## src/rtl/c2h_pkg.sv

```systemverilog
// c2h_pkg: shared types and constants for the C2H record scheduler.
//   state_t   - scheduler FSM encoding (3 bits)
//   REC_W     - useful record payload width produced by the packer
//   BEAT_W    - AXI-Stream beat width of the XDMA C2H port
//   DEF_BEATS - default stream beats per padded record (BEATS*BEAT_W >= REC_W)
package c2h_pkg;

  typedef enum logic [2:0] {
    ST_IDLE  = 3'd0,
    ST_LOAD  = 3'd1,
    ST_SEND  = 3'd2,
    ST_NEXT  = 3'd3,
    ST_FLUSH = 3'd4
  } state_t;

  localparam int REC_W     = 4072;
  localparam int BEAT_W    = 512;
  localparam int DEF_BEATS = 8;

endpackage

```

## src/rtl/c2h_rr_arb.sv

```systemverilog
// c2h_rr_arb: round-robin arbiter over NUM_SRC requesters.
// The winner is the first set request at or after the pointer (wrapping).
// The pointer only moves when the caller accepts the grant (take), and then
// lands one past the winner so the winner gets lowest priority next time.
// Ports:
//   clk, rst   - clock, synchronous active-high reset (pointer -> 0)
//   req        - per-source request
//   take       - grant accepted this cycle; advance pointer
//   gnt        - one-hot grant (combinational)
//   gnt_idx    - binary index of the winner (combinational)
//   gnt_any    - some request is set
module c2h_rr_arb #(
  parameter int NUM_SRC = 2
) (
  input  logic                       clk,
  input  logic                       rst,
  input  logic [NUM_SRC-1:0]         req,
  input  logic                       take,
  output logic [NUM_SRC-1:0]         gnt,
  output logic [$clog2(NUM_SRC)-1:0] gnt_idx,
  output logic                       gnt_any
);

  localparam int IW = $clog2(NUM_SRC);

  logic [IW-1:0] ptr;

  always_comb begin
    int s;
    s       = 0;
    gnt_any = 1'b0;
    gnt_idx = '0;
    for (int i = 0; i < NUM_SRC; i++) begin
      s = int'(ptr) + i;
      if (s >= NUM_SRC) s = s - NUM_SRC;
      if (!gnt_any && req[s]) begin
        gnt_any = 1'b1;
        gnt_idx = IW'(s);
      end
    end
    gnt          = '0;
    gnt[gnt_idx] = gnt_any;
  end

  always_ff @(posedge clk) begin
    if (rst) begin
      ptr <= '0;
    end else if (take && gnt_any) begin
      // NUM_SRC need not be a power of two, so wrap explicitly
      if (int'(gnt_idx) == NUM_SRC - 1) ptr <= '0;
      else                              ptr <= gnt_idx + IW'(1);
    end
  end

endmodule

```

## src/rtl/c2h_pack_sched.sv

```systemverilog
// c2h_pack_sched: scheduler between the capture sources, the record packer
// and the XDMA C2H AXI-Stream port.
//   - round-robin grants one capture source at a time onto the packer
//   - asks the packer to load (pk_out_enable) and waits for pk_data_valid,
//     with a TIMEOUT watchdog that raises a sticky stall_err and flushes
//   - streams the padded record as BEATS beats by driving beat_idx to the
//     external beat mux, with tvalid/tlast generated here
//   - pulses pk_data_next after the last beat and counts finished records
//   - ctrl_flush aborts the current record and clears the packer (pk_en)
// Ports:
//   m_axis_c2h_aclk / m_axis_c2h_areset  clock, sync active-high reset
//   ctrl_run, ctrl_flush                 run level, flush pulse
//   src_valid / src_ready / src_sel      source requests, grant pulse, mux index
//   pk_out_enable, pk_data_valid,
//   pk_data_next, pk_en                  packer handshake and clear
//   m_axis_c2h_tvalid/tready/tlast       stream handshake
//   beat_idx                             beat select for the datapath mux
//   busy, rec_count, stall_err           status
// A flush during SEND truncates the packet without tlast; the DMA channel
// has to be reset by software afterwards.
module c2h_pack_sched
  import c2h_pkg::*;
#(
  parameter int NUM_SRC = 2,
  parameter int BEATS   = DEF_BEATS,
  parameter int TIMEOUT = 1024
) (
  input  logic                       m_axis_c2h_aclk,
  input  logic                       m_axis_c2h_areset,
  input  logic                       ctrl_run,
  input  logic                       ctrl_flush,
  input  logic [NUM_SRC-1:0]         src_valid,
  output logic [NUM_SRC-1:0]         src_ready,
  output logic [$clog2(NUM_SRC)-1:0] src_sel,
  output logic                       pk_out_enable,
  input  logic                       pk_data_valid,
  output logic                       pk_data_next,
  output logic                       pk_en,
  output logic                       m_axis_c2h_tvalid,
  input  logic                       m_axis_c2h_tready,
  output logic                       m_axis_c2h_tlast,
  output logic [$clog2(BEATS)-1:0]   beat_idx,
  output logic                       busy,
  output logic [31:0]                rec_count,
  output logic                       stall_err
);

  localparam int SW = $clog2(NUM_SRC);
  localparam int BW = $clog2(BEATS);
  localparam int WW = $clog2(TIMEOUT) + 1;

  state_t         state;
  logic [WW-1:0]  wait_cnt;

  logic [NUM_SRC-1:0] gnt;
  logic [SW-1:0]      gnt_idx;
  logic               gnt_any;
  logic               take;
  logic               last_beat;

  // A flush in IDLE takes priority over a new grant, so the pointer must
  // not move in that cycle either.
  assign take = (state == ST_IDLE) && ctrl_run && !ctrl_flush;

  c2h_rr_arb #(
    .NUM_SRC (NUM_SRC)
  ) u_arb (
    .clk     (m_axis_c2h_aclk),
    .rst     (m_axis_c2h_areset),
    .req     (src_valid),
    .take    (take),
    .gnt     (gnt),
    .gnt_idx (gnt_idx),
    .gnt_any (gnt_any)
  );

  assign last_beat = (beat_idx == BW'(BEATS - 1));

  // Decoded from state. pk_out_enable also drops in the cycle the packer
  // reports valid so it is not asked to load a second record.
  assign pk_out_enable     = (state == ST_LOAD) && !pk_data_valid;
  assign m_axis_c2h_tvalid = (state == ST_SEND);
  assign m_axis_c2h_tlast  = (state == ST_SEND) && last_beat;
  assign pk_data_next      = (state == ST_NEXT);
  assign pk_en             = (state == ST_FLUSH);
  assign busy              = (state != ST_IDLE);

  always_ff @(posedge m_axis_c2h_aclk) begin
    if (m_axis_c2h_areset) begin
      state     <= ST_IDLE;
      src_ready <= '0;
      src_sel   <= '0;
      beat_idx  <= '0;
      wait_cnt  <= '0;
      rec_count <= '0;
      stall_err <= 1'b0;
    end else begin
      src_ready <= '0;
      unique case (state)
        ST_IDLE: begin
          if (ctrl_flush) begin
            state <= ST_FLUSH;
          end else if (ctrl_run && gnt_any) begin
            src_ready <= gnt;
            src_sel   <= gnt_idx;
            wait_cnt  <= '0;
            state     <= ST_LOAD;
          end
        end

        ST_LOAD: begin
          if (ctrl_flush) begin
            state <= ST_FLUSH;
          end else if (pk_data_valid) begin
            beat_idx <= '0;
            state    <= ST_SEND;
          end else if (wait_cnt == WW'(TIMEOUT - 1)) begin
            stall_err <= 1'b1;
            state     <= ST_FLUSH;
          end else begin
            wait_cnt <= wait_cnt + WW'(1);
          end
        end

        ST_SEND: begin
          // Flush wins even over a completing last beat: the record is
          // dropped and not counted.
          if (ctrl_flush) begin
            state <= ST_FLUSH;
          end else if (m_axis_c2h_tready) begin
            if (last_beat) begin
              beat_idx <= '0;
              state    <= ST_NEXT;
            end else begin
              beat_idx <= beat_idx + BW'(1);
            end
          end
        end

        ST_NEXT: begin
          rec_count <= rec_count + 32'd1;
          state     <= ST_IDLE;
        end

        ST_FLUSH: begin
          beat_idx <= '0;
          wait_cnt <= '0;
          state    <= ST_IDLE;
        end

        default: begin
          state <= ST_IDLE;
        end
      endcase
    end
  end

endmodule

```

## config.mk

```make
export PLATFORM = ihp-sg13g2
export DESIGN_NAME = c2h_pack_sched
export DESIGN_NICKNAME = d
export VERILOG_FILES = /design/src/rtl/c2h_pkg.sv /design/src/rtl/c2h_rr_arb.sv /design/src/rtl/c2h_pack_sched.sv
export SDC_FILE = /design/constraint.sdc
export NUM_CORES = 1
export LEC_CHECK = 0
export BUFFER_PORTS_ARGS = -buffer_cell sg13g2_buf_2
export CAP_MARGIN = 20
export CORE_UTILIZATION = 40
export DETAILED_ROUTE_END_ITERATION = 8
export GPL_TIMING_DRIVEN = 0
export PLACE_DENSITY = 0.6
export SYNTH_ARGS = -nofsm -noshare
export SYNTH_HDL_FRONTEND = slang
export SYNTH_SLANG_ARGS = --single-unit
```

## constraint.sdc

```tcl
create_clock -name m_axis_c2h_aclk -period 1.25 [get_ports m_axis_c2h_aclk]
set_input_delay 0.25 -clock m_axis_c2h_aclk [delete_from_list [all_inputs] [get_ports m_axis_c2h_aclk]]
set_output_delay 0.25 -clock m_axis_c2h_aclk [all_outputs]
set_load 0.05 [all_outputs]
```

==> results of run 1 <==
## synth_stat cells (all sizes together) (4+ instances only)
| cell type | count | area, µm² |
|---|---|---|
| dfrbpq | 54 | 2650 |
| nor2 | 40 | 290 |
| a21oi | 24 | 218 |
| nand2 | 23 | 167 |
| o21ai | 20 | 181 |
| xor2 | 18 | 261 |
| nand3 | 16 | 145 |
| nand4 | 15 | 163 |
| buf | 13 | 125 |
| inv | 13 | 70.8 |
| nand2b | 12 | 109 |
| nor3 | 12 | 116 |
| or3 | 11 | 140 |
| and2 | 8 | 72.6 |
| nor2b | 8 | 72.6 |
| a22oi | 5 | 54.2 |
| xnor2 | 5 | 72.6 |
| a21o | 4 | 50.8 |
| a221oi | 4 | 58.1 |
| nor4 | 4 | 54.4 |
## state kept, by name (all words and copies together), names as in the netlist
signal,cells
rec_count,32
wait_cnt,11
beat_idx,3
state,3
src_ready,2
src_sel,1
stall_err,1
u_arb.ptr,1
## per-layer routing
layer,part of all wire,routed length (µm),vias to the layer above,track usage
Metal1,-,-,1449,-
Metal3,0.43,4690,48,0.106
Metal5,0,0,-,0
Metal2,0.54,5830,1195,0.162
Metal4,0.029,316,0,0.00476
## how the worst max path moves through the flow
stage,slack (ns),end,cells past startpoint
3_5_place_dp,-0.29,wait_cnt[5]$_SDFFE_PP0P_,7
5_1_grt,-0.21,rec_count[31]$_SDFFE_PP0P_,8
2_1_floorplan,-0.09,m_axis_c2h_tlast,4
6_report,-0.08,rec_count[31]$_SDFFE_PP0P_,8
4_1_cts,-0.1,m_axis_c2h_tlast,6
3_3_place_gp,-0.16,wait_cnt[4]$_SDFFE_PP0P_,6
## kinds of logic (layout without fill, tap and decap cells)
logic type / Yosys count / in the layout / share of synthesized area
AND/OR/NAND/NOR: 159 / 159 / 0.278
AO/OA/AOI/OAI: 57 / 57 / 0.108
flip-flops: 54 / 54 / 0.507
buffers and inverters: 26 / 147 / 0.0376
XOR/XNOR: 23 / 23 / 0.0640
other: 1 / 54 / 0.00139
multiplexers: 1 / 1 / 0.00348
## final cells by class
class / count / share of cell area
inverter: 13 / 0.0102
tie: 54 / 0.0552
timing repair buffer: 106 / 0.159
buffer: 12 / 0.0194
clock inverter: 2 / 0.00153
clock buffer: 14 / 0.0235
multi-input combinational: 240 / 0.352
sequential: 54 / 0.379
## power by group
part	switching [mW]	total, mW	internal (mW)
combinational	0.110	0.189	0.0787
clock	0.391	0.707	0.316
sequential	0.00313	2.34	2.34
## timing repair
| item | CTS | global route |
|---|---|---|
| gates resized for setup | 49 | 31 |
| pin swaps | 22 | 17 |
| hold buffers | 0 | 0 |
| cloned | 0 | 0 |
| setup buffers | 36 | 13 |
| endpoints found under the setup margin | 39 | 42 |
## through the flow
stage	setup TNS, ns	instances	setup WS, ns	hold slack [ns]
2_1_floorplan	-0.0932	374	-0.0932	0.273
3_3_place_gp	-2.97	426	-0.161	0.277
3_5_place_dp	-6.62	439	-0.288	0.279
4_1_cts	-0.408	487	-0.0993	0.177
5_1_grt	-2.24	495	-0.207	0.174
6_report	-0.422	495	-0.0825	0.201
==> results_dict.tcl, run 1 <==
set metrics [dict create \
    slew_headroom 0.902 \
    p_per_area_nw_per_um2 456 \
    first_global_vias 2788 \
    critPathBufInv 3 \
    period_share 1.07 \
    syn_inst 321 \
    dr.pass1.iters 4 \
    antenna_found_initial 0 \
    tightest_slew_ns 0.245 \
    p_leak_nw 366 \
    finClkSkew_ns 0.0102 \
    ir_drop_mv 5.40 \
    layout_common_cells "buf_2 (58), tiehi (54), buf_1 (46)" \
    antenna_cells 0 \
    drv_fanout 0 \
    finalCriticalPeriod_ns 1.33 \
    grt_start_max_net_pins 9 \
    num-fill-cells 730 \
    crit_path_cell_trace "buf_1 > nand3b_1 > nor3_2 > nand4_1 > buf_4 > buf_8 > or3_1 > a21oi_2" \
    critical_path.max_fanout 8 \
    final_nets 498 \
    path_clk_slew_ns 0.05 \
    ys_ff_latch 54 \
    overflow 0 \
    start_util 0.418 \
    reg2reg_depth 8 \
    violations "negative setup slack" \
    dieArea_um2 22300 \
    vias 2692 \
    min_from "ctrl_flush" \
    worstSetupPathType "reg2reg" \
    seqCellArea_um2 2690 \
    cts_buffer_depth 2 \
    h-tree-depth 3 \
    finalMaxSlewViolations 0 \
    final_common_cell "buf_2" \
    routed_wl_mm 10.8 \
    critPathTopFamily "simple AND/OR/NAND/NOR gates" \
    regToRegStartpoint "state[1]$_SDFFE_PP0P_" \
    worst_hold_path_type "in2reg" \
    cts_tree "built" \
    cp_slowest_stage_delay_ns 0.21 \
    drt_iter0_markers 129 \
    ys_seq_area_frac 0.507 \
    wire_per_inst_um 21.9 \
    reg2reg_slack_ns -0.08 \
    r2r_end "rec_count[31]$_SDFFE_PP0P_" \
    timing.fmax_ghz 0.750 \
    cts_root_buf "buf_4" \
    min_to "state[0]$_SDFFE_PP0P_" \
    core_area_um2 12500 \
    cp-end-kind "flop" \
    status "finished, violations left" \
    ant_nets 0 \
    cts-buffers-inserted 9 \
    start_kind "flop" \
    drc 0 \
    postPlaceCellArea_um2 6220 \
    drv_cap 0 \
    die_x_um 149 \
    syn_avg_cell_area_um2 16.2 \
    setup_violations 9 \
    routed_via_density 5.44 \
    grt_usage 0.0665 \
    fin_area_um2 7100 \
    syn_area_um2 5210 \
    hpwl_mm 7.63 \
    crit_slowest_cell "dfrbpq_2" \
    taps 0 \
    synthFlopType "dfrbpq_1" \
    die_h_um 149 \
    place_congestion 0.485 \
    required_ns 1.36 \
    drive_gt1_frac 0.279 \
    total_power_mw 3.24 \
    clock_latency_ns 0.24 \
    grt_pass1_wl_mm 16.9 \
    hold_depth 2 \
    ys_types 31 \
    numPortBuffers 52 \
    critical_path.startpoint "state[1]$_SDFFE_PP0P_" \
    hold_viol 0 \
    rsz0062_at_grt "true" \
    cts.sinks 54 \
    std_cell_rows 29 \
    area_growth_pct 36.1 \
    ys_warn_count 1 \
    final_util 0.569 \
    setup_ws_ns -0.0825 \
    io-pin-count 53 \
    arrival_ns 1.44 \
    multi_input_area_um2 2490 \
]
No activity file was read; power rests on OpenSTA's default activity.
==> inputs of run 2 (changes only) <==
SETUP_SLACK_MARGIN = 0.1   (was unset)
==> results_dict.tcl, run 2 (synthesized netlist as in run 1, its figures left out) <==
set metrics [dict create \
    status "finished, violations left" \
    violations "negative setup slack" \
    cp-end-kind "primary output" \
    taps 0 \
    largest_reg_flops 32 \
    top_regs "rec_count: 32 flops, wait_cnt: 11 flops" \
    use_metal3 0.104 \
    finalCriticalPeriod_ns 1.34 \
    setup_ws_ns -0.0943 \
    required_ns 1.00 \
    worstSetupPathType "reg2out" \
    metal4_usage 0.00166 \
    hold_viol 0 \
    start_kind "flop" \
    arrival_ns 1.09 \
    first_global_vias 2808 \
    crit_slowest_cell "dfrbpq_2" \
    wire_per_inst_um 21.9 \
    cts_root_buf "buf_4" \
    critical_path.max_fanout 4 \
    drive_gt1_frac 0.321 \
    dieArea_um2 22300 \
    area_growth_pct 48.7 \
    drv_fanout 0 \
    ir_drop_mv 6.02 \
    grt_start_max_net_pins 9 \
    top_register "rec_count" \
    finClkSkew_ns 0.00995 \
    cts_buffer_depth 2 \
    postCtsHoldBufs 0 \
    vias 2872 \
    postPlaceCellArea_um2 6240 \
    total_power_mw 3.27 \
    antenna_found_initial 0 \
    place_congestion 0.482 \
    critPathBufInv 3 \
    dr.pass1.iters 4 \
    grt_usage 0.0683 \
    hpwl_mm 7.66 \
    p_per_area_nw_per_um2 422 \
    final.setup.tns_ns -0.379 \
    rsz0062_at_grt "true" \
    core_area_um2 12500 \
    path_clk_slew_ns 0.05 \
    grt.busiest_layer "Metal2" \
    clock_latency_ns 0.24 \
    antenna_cells 0 \
    min_from "ctrl_flush" \
    setup_violations 13 \
    regToRegStartpoint "rec_count[14]$_SDFFE_PP0P_" \
    cts_tree "built" \
    reg2reg_slack_ns -0.05 \
    cts.sinks 54 \
    p_leak_nw 349 \
    grt_pass1_wl_mm 17.3 \
    h-tree-depth 3 \
    pre_cts_slack_ns -0.290 \
    critical_path.startpoint "state[1]$_SDFFE_PP0P_" \
    routed_via_density 5.40 \
    numPortBuffers 52 \
    timing.fmax_ghz 0.744 \
    ant_nets 0 \
    slew_headroom 0.908 \
    start_util 0.418 \
    fin_area_um2 7750 \
    crit_path_cell_trace "buf_8 > buf_16 > nor2b_2 > nor2b_2 > and4_2 > buf_8" \
    period_share 1.08 \
    cts-buffers-inserted 9 \
    use_metal2 0.176 \
    worst_hold_path_type "in2reg" \
    std_cell_rows 29 \
    finalMaxSlewViolations 0 \
    final_nets 535 \
    drv_cap 0 \
    drc 0 \
    io-pin-count 53 \
    die_x_um 149 \
    final_common_cell "buf_1" \
    tightest_slew_ns 0.231 \
    drt_iter0_markers 254 \
    cp_slowest_stage_delay_ns 0.21 \
    critPathTopFamily "simple AND/OR/NAND/NOR gates" \
    hold_ws_ns 0.220 \
    layout_common_cells "buf_1 (71), buf_2 (60), tiehi (54)" \
    routed_wl_mm 11.7 \
    overflow 0 \
    die_h_um 149 \
]
==> run 2: changes by cell type in the layout (fill, tap and decap cells not counted), moves of 4 or more <==
cell | previous run | this run
buf_1 | 46 | 71
buf_16 | 1 | 7
nor2_1 | 37 | 32
nor2_2 | 3 | 8
buf_8 | 15 | 19
nand2_1 | 21 | 17
nand2_2 | 2 | 6
nor3_1 | 9 | 5
nor3_2 | 3 | 7
==> run 2: per-stage QoR <==
| step | util | cells |
|---|---|---|
| 6_report | 0.622 | 532 |
| 5_1_grt | 0.622 | 532 |
| 4_1_cts | 0.577 | 503 |
| 3_5_place_dp | 0.500 | 439 |
| 3_3_place_gp | 0.493 | 426 |
| 2_1_floorplan | - | 374 |
==> run 2: worst reg2reg max path, delay by kind of cell, from the launching register on <==
kind,cells,stage delay [ns]
AND/OR/NAND/NOR,3,0.54
flip-flops,1,0.22
AO/OA/AOI/OAI,2,0.22
buffers and inverters,2,0.20
==> run 2: cell type report <==
type / instances / area, µm²
Multi-Input combinational cell: 240 / 2570
Buffer: 13 / 145
Fill cell: 643 / 4720
Clock inverter: 2 / 10.9
Timing Repair Buffer: 142 / 1690
Inverter: 13 / 81.6
Tie cell: 54 / 392
Sequential cell: 54 / 2700
Clock buffer: 14 / 167
==> run 2: power breakdown <==
part           internal (mW)  switching, mW
Combinational         0.0996          0.123
Clock                  0.316          0.392
Sequential              2.34        0.00335
Total                   2.75          0.519
==> run 2: routing by layer <==
layer / up-vias / wire length, µm
Metal5: - / 0
Metal4: 0 / 391
Metal3: 74 / 4900
Metal2: 1276 / 6370
Metal1: 1522 / -
==> run 2: what timing repair did <==
| item | CTS | global route |
|---|---|---|
| pin swaps | 41 | 39 |
| gates resized for setup | 74 | 48 |
| setup buffers | 48 | 29 |
| setup endpoints to repair | 47 | 55 |
==> run 2: worst paths after layout <==
path / end / depth (start not counted)
setup / recovery: m_axis_c2h_tlast / 6
hold / removal: state[0]$_SDFFE_PP0P_ / 2
setup reg to reg: rec_count[29]$_SDFFE_PP0P_ / 7
hold reg to reg: u_arb.ptr$_SDFFE_PP0P_ / 2
==> inputs of run 3 (changes only) <==
PLACE_DENSITY = 0.58   (was 0.6)
clock period = 1.5 ns   (was 1.25 ns; I/O delays follow)
==> results_dict.tcl, run 3 (synthesized netlist as in run 1, its figures left out) <==
set metrics [dict create \
    status "finished clean" \
    finalCriticalPeriod_ns 1.40 \
    ir_drop_mv 7.15 \
    slew_headroom 0.827 \
    fin_area_um2 6900 \
    hpwl_mm 7.56 \
    drive_gt1_frac 0.209 \
    final_nets 497 \
    die_h_um 149 \
    std_cell_rows 29 \
    crit_slowest_cell "dfrbpq_2" \
    vias 2643 \
    worstSetupPathType "reg2out" \
    cts_root_buf "buf_4" \
    grt.busiest_layer "Metal2" \
    critPathBufInv 3 \
    drt_iter0_markers 144 \
    finClkSkew_ns 0.00763 \
    start_kind "flop" \
    hold_viol 0 \
    period_share 0.934 \
    grt_pass1_wl_mm 16.3 \
    first_global_vias 2715 \
    min_to "state[0]$_SDFFE_PP0P_" \
    largest_reg_flops 32 \
    cts_buffer_depth 2 \
    cp-end-kind "primary output" \
    cts_tree "built" \
    drv_fanout 0 \
    drc 0 \
    overflow 0 \
    regToRegStartpoint "rec_count[7]$_SDFFE_PP0P_" \
    cp_slowest_stage_delay_ns 0.21 \
    h-tree-depth 3 \
    start_util 0.418 \
    layout_common_cells "buf_2 (54), tiehi (54), buf_1 (48)" \
    area_growth_pct 32.4 \
    grt_start_max_net_pins 9 \
    taps 0 \
    worst_hold_path_type "in2reg" \
    hold_depth 2 \
    top_register "rec_count" \
    min_from "ctrl_flush" \
    numPortBuffers 52 \
    placed_cells 439 \
    setup_violations 0 \
    core_area_um2 12500 \
    rsz0062_at_grt "true" \
    cts.sinks 54 \
    arrival_ns 1.10 \
    routed_via_density 5.40 \
    cts-buffers-inserted 9 \
    final.setup.tns_ns 0 \
    critPathTopFamily "simple AND/OR/NAND/NOR gates" \
    die_x_um 149 \
    p_leak_nw 373 \
    antenna_cells 0 \
    drv_cap 0 \
    setup_ws_ns 0.0995 \
    postPlaceCellArea_um2 6170 \
    grt_usage 0.0635 \
    io-pin-count 53 \
    r2r_end "rec_count[31]$_SDFFE_PP0P_" \
    reg2reg_slack_ns 0.12 \
    timing.fmax_ghz 0.714 \
    critical_path.max_fanout 4 \
    required_ns 1.20 \
    fin_cells 489 \
    metal4_usage 0.000621 \
    total_power_mw 2.61 \
    finalMaxSlewViolations 0 \
    reg2reg_depth 8 \
    ant_nets 0 \
    wire_per_inst_um 20.8 \
    hold_ws_ns 0.232 \
    final_util 0.554 \
    routed_wl_mm 10.2 \
    antenna_found_initial 0 \
    pre_cts_slack_ns -0.109 \
    p_per_area_nw_per_um2 378 \
    use_metal3 0.101 \
    dr.pass1.iters 4 \
    path_clk_slew_ns 0.05 \
    place_congestion 0.497 \
    use_metal2 0.159 \
    tightest_slew_ns 0.433 \
    clock_latency_ns 0.23 \
    top_regs "rec_count: 32 flops, wait_cnt: 11 flops" \
    crit_path_cell_trace "buf_8 > buf_16 > nor2b_2 > nor2b_2 > and4_2 > buf_8" \
    dieArea_um2 22300 \
]
-- run 3: worst max path at each step --
stage	from	to	slack, ns	cells past startpoint
2_1_floorplan	rec_count[7]$_SDFFE_PP0P_	rec_count[31]$_SDFFE_PP0P_	0.10	6
3_3_place_gp	wait_cnt[0]$_SDFFE_PP0P_	wait_cnt[4]$_SDFFE_PP0P_	0.05	6
3_5_place_dp	wait_cnt[0]$_SDFFE_PP0P_	wait_cnt[4]$_SDFFE_PP0P_	-0.11	7
4_1_cts	state[1]$_SDFFE_PP0P_	m_axis_c2h_tlast	0.08	6
5_1_grt	rec_count[7]$_SDFFE_PP0P_	rec_count[30]$_SDFFE_PP0P_	-0.02	9
6_report	state[1]$_SDFFE_PP0P_	m_axis_c2h_tlast	0.1	6
-- run 3: final cells by class --
class | count | area, µm²
Tie cell | 54 | 392
Multi-Input combinational cell | 240 | 2440
Inverter | 13 | 70.8
Fill cell | 731 | 5570
Clock buffer | 9 | 131
Timing Repair Buffer | 104 | 1050
Sequential cell | 54 | 2660
Buffer | 13 | 152
Clock inverter | 2 | 10.9
-- run 3: metal layers --
metal / wire length (µm) / up-vias
Metal1: - / 1439
Metal2: 5400 / 1160
Metal3: 4550 / 44
Metal4: 245 / 0
Metal5: 0 / -
-- run 3: what timing repair did --
item,4_1_cts,5_1_grt
pin swaps,9,9
setup buffers,20,19
hold buffers,0,0
setup endpoints to repair,29,32
resized for setup,18,35
-- run 3: where the power goes --
| group | switching (mW) | internal (mW) | total (mW) |
|---|---|---|---|
| Clock | 0.303 | 0.226 | 0.528 |
| Combinational | 0.0826 | 0.0447 | 0.127 |
| Sequential | 0.00285 | 1.95 | 1.95 |
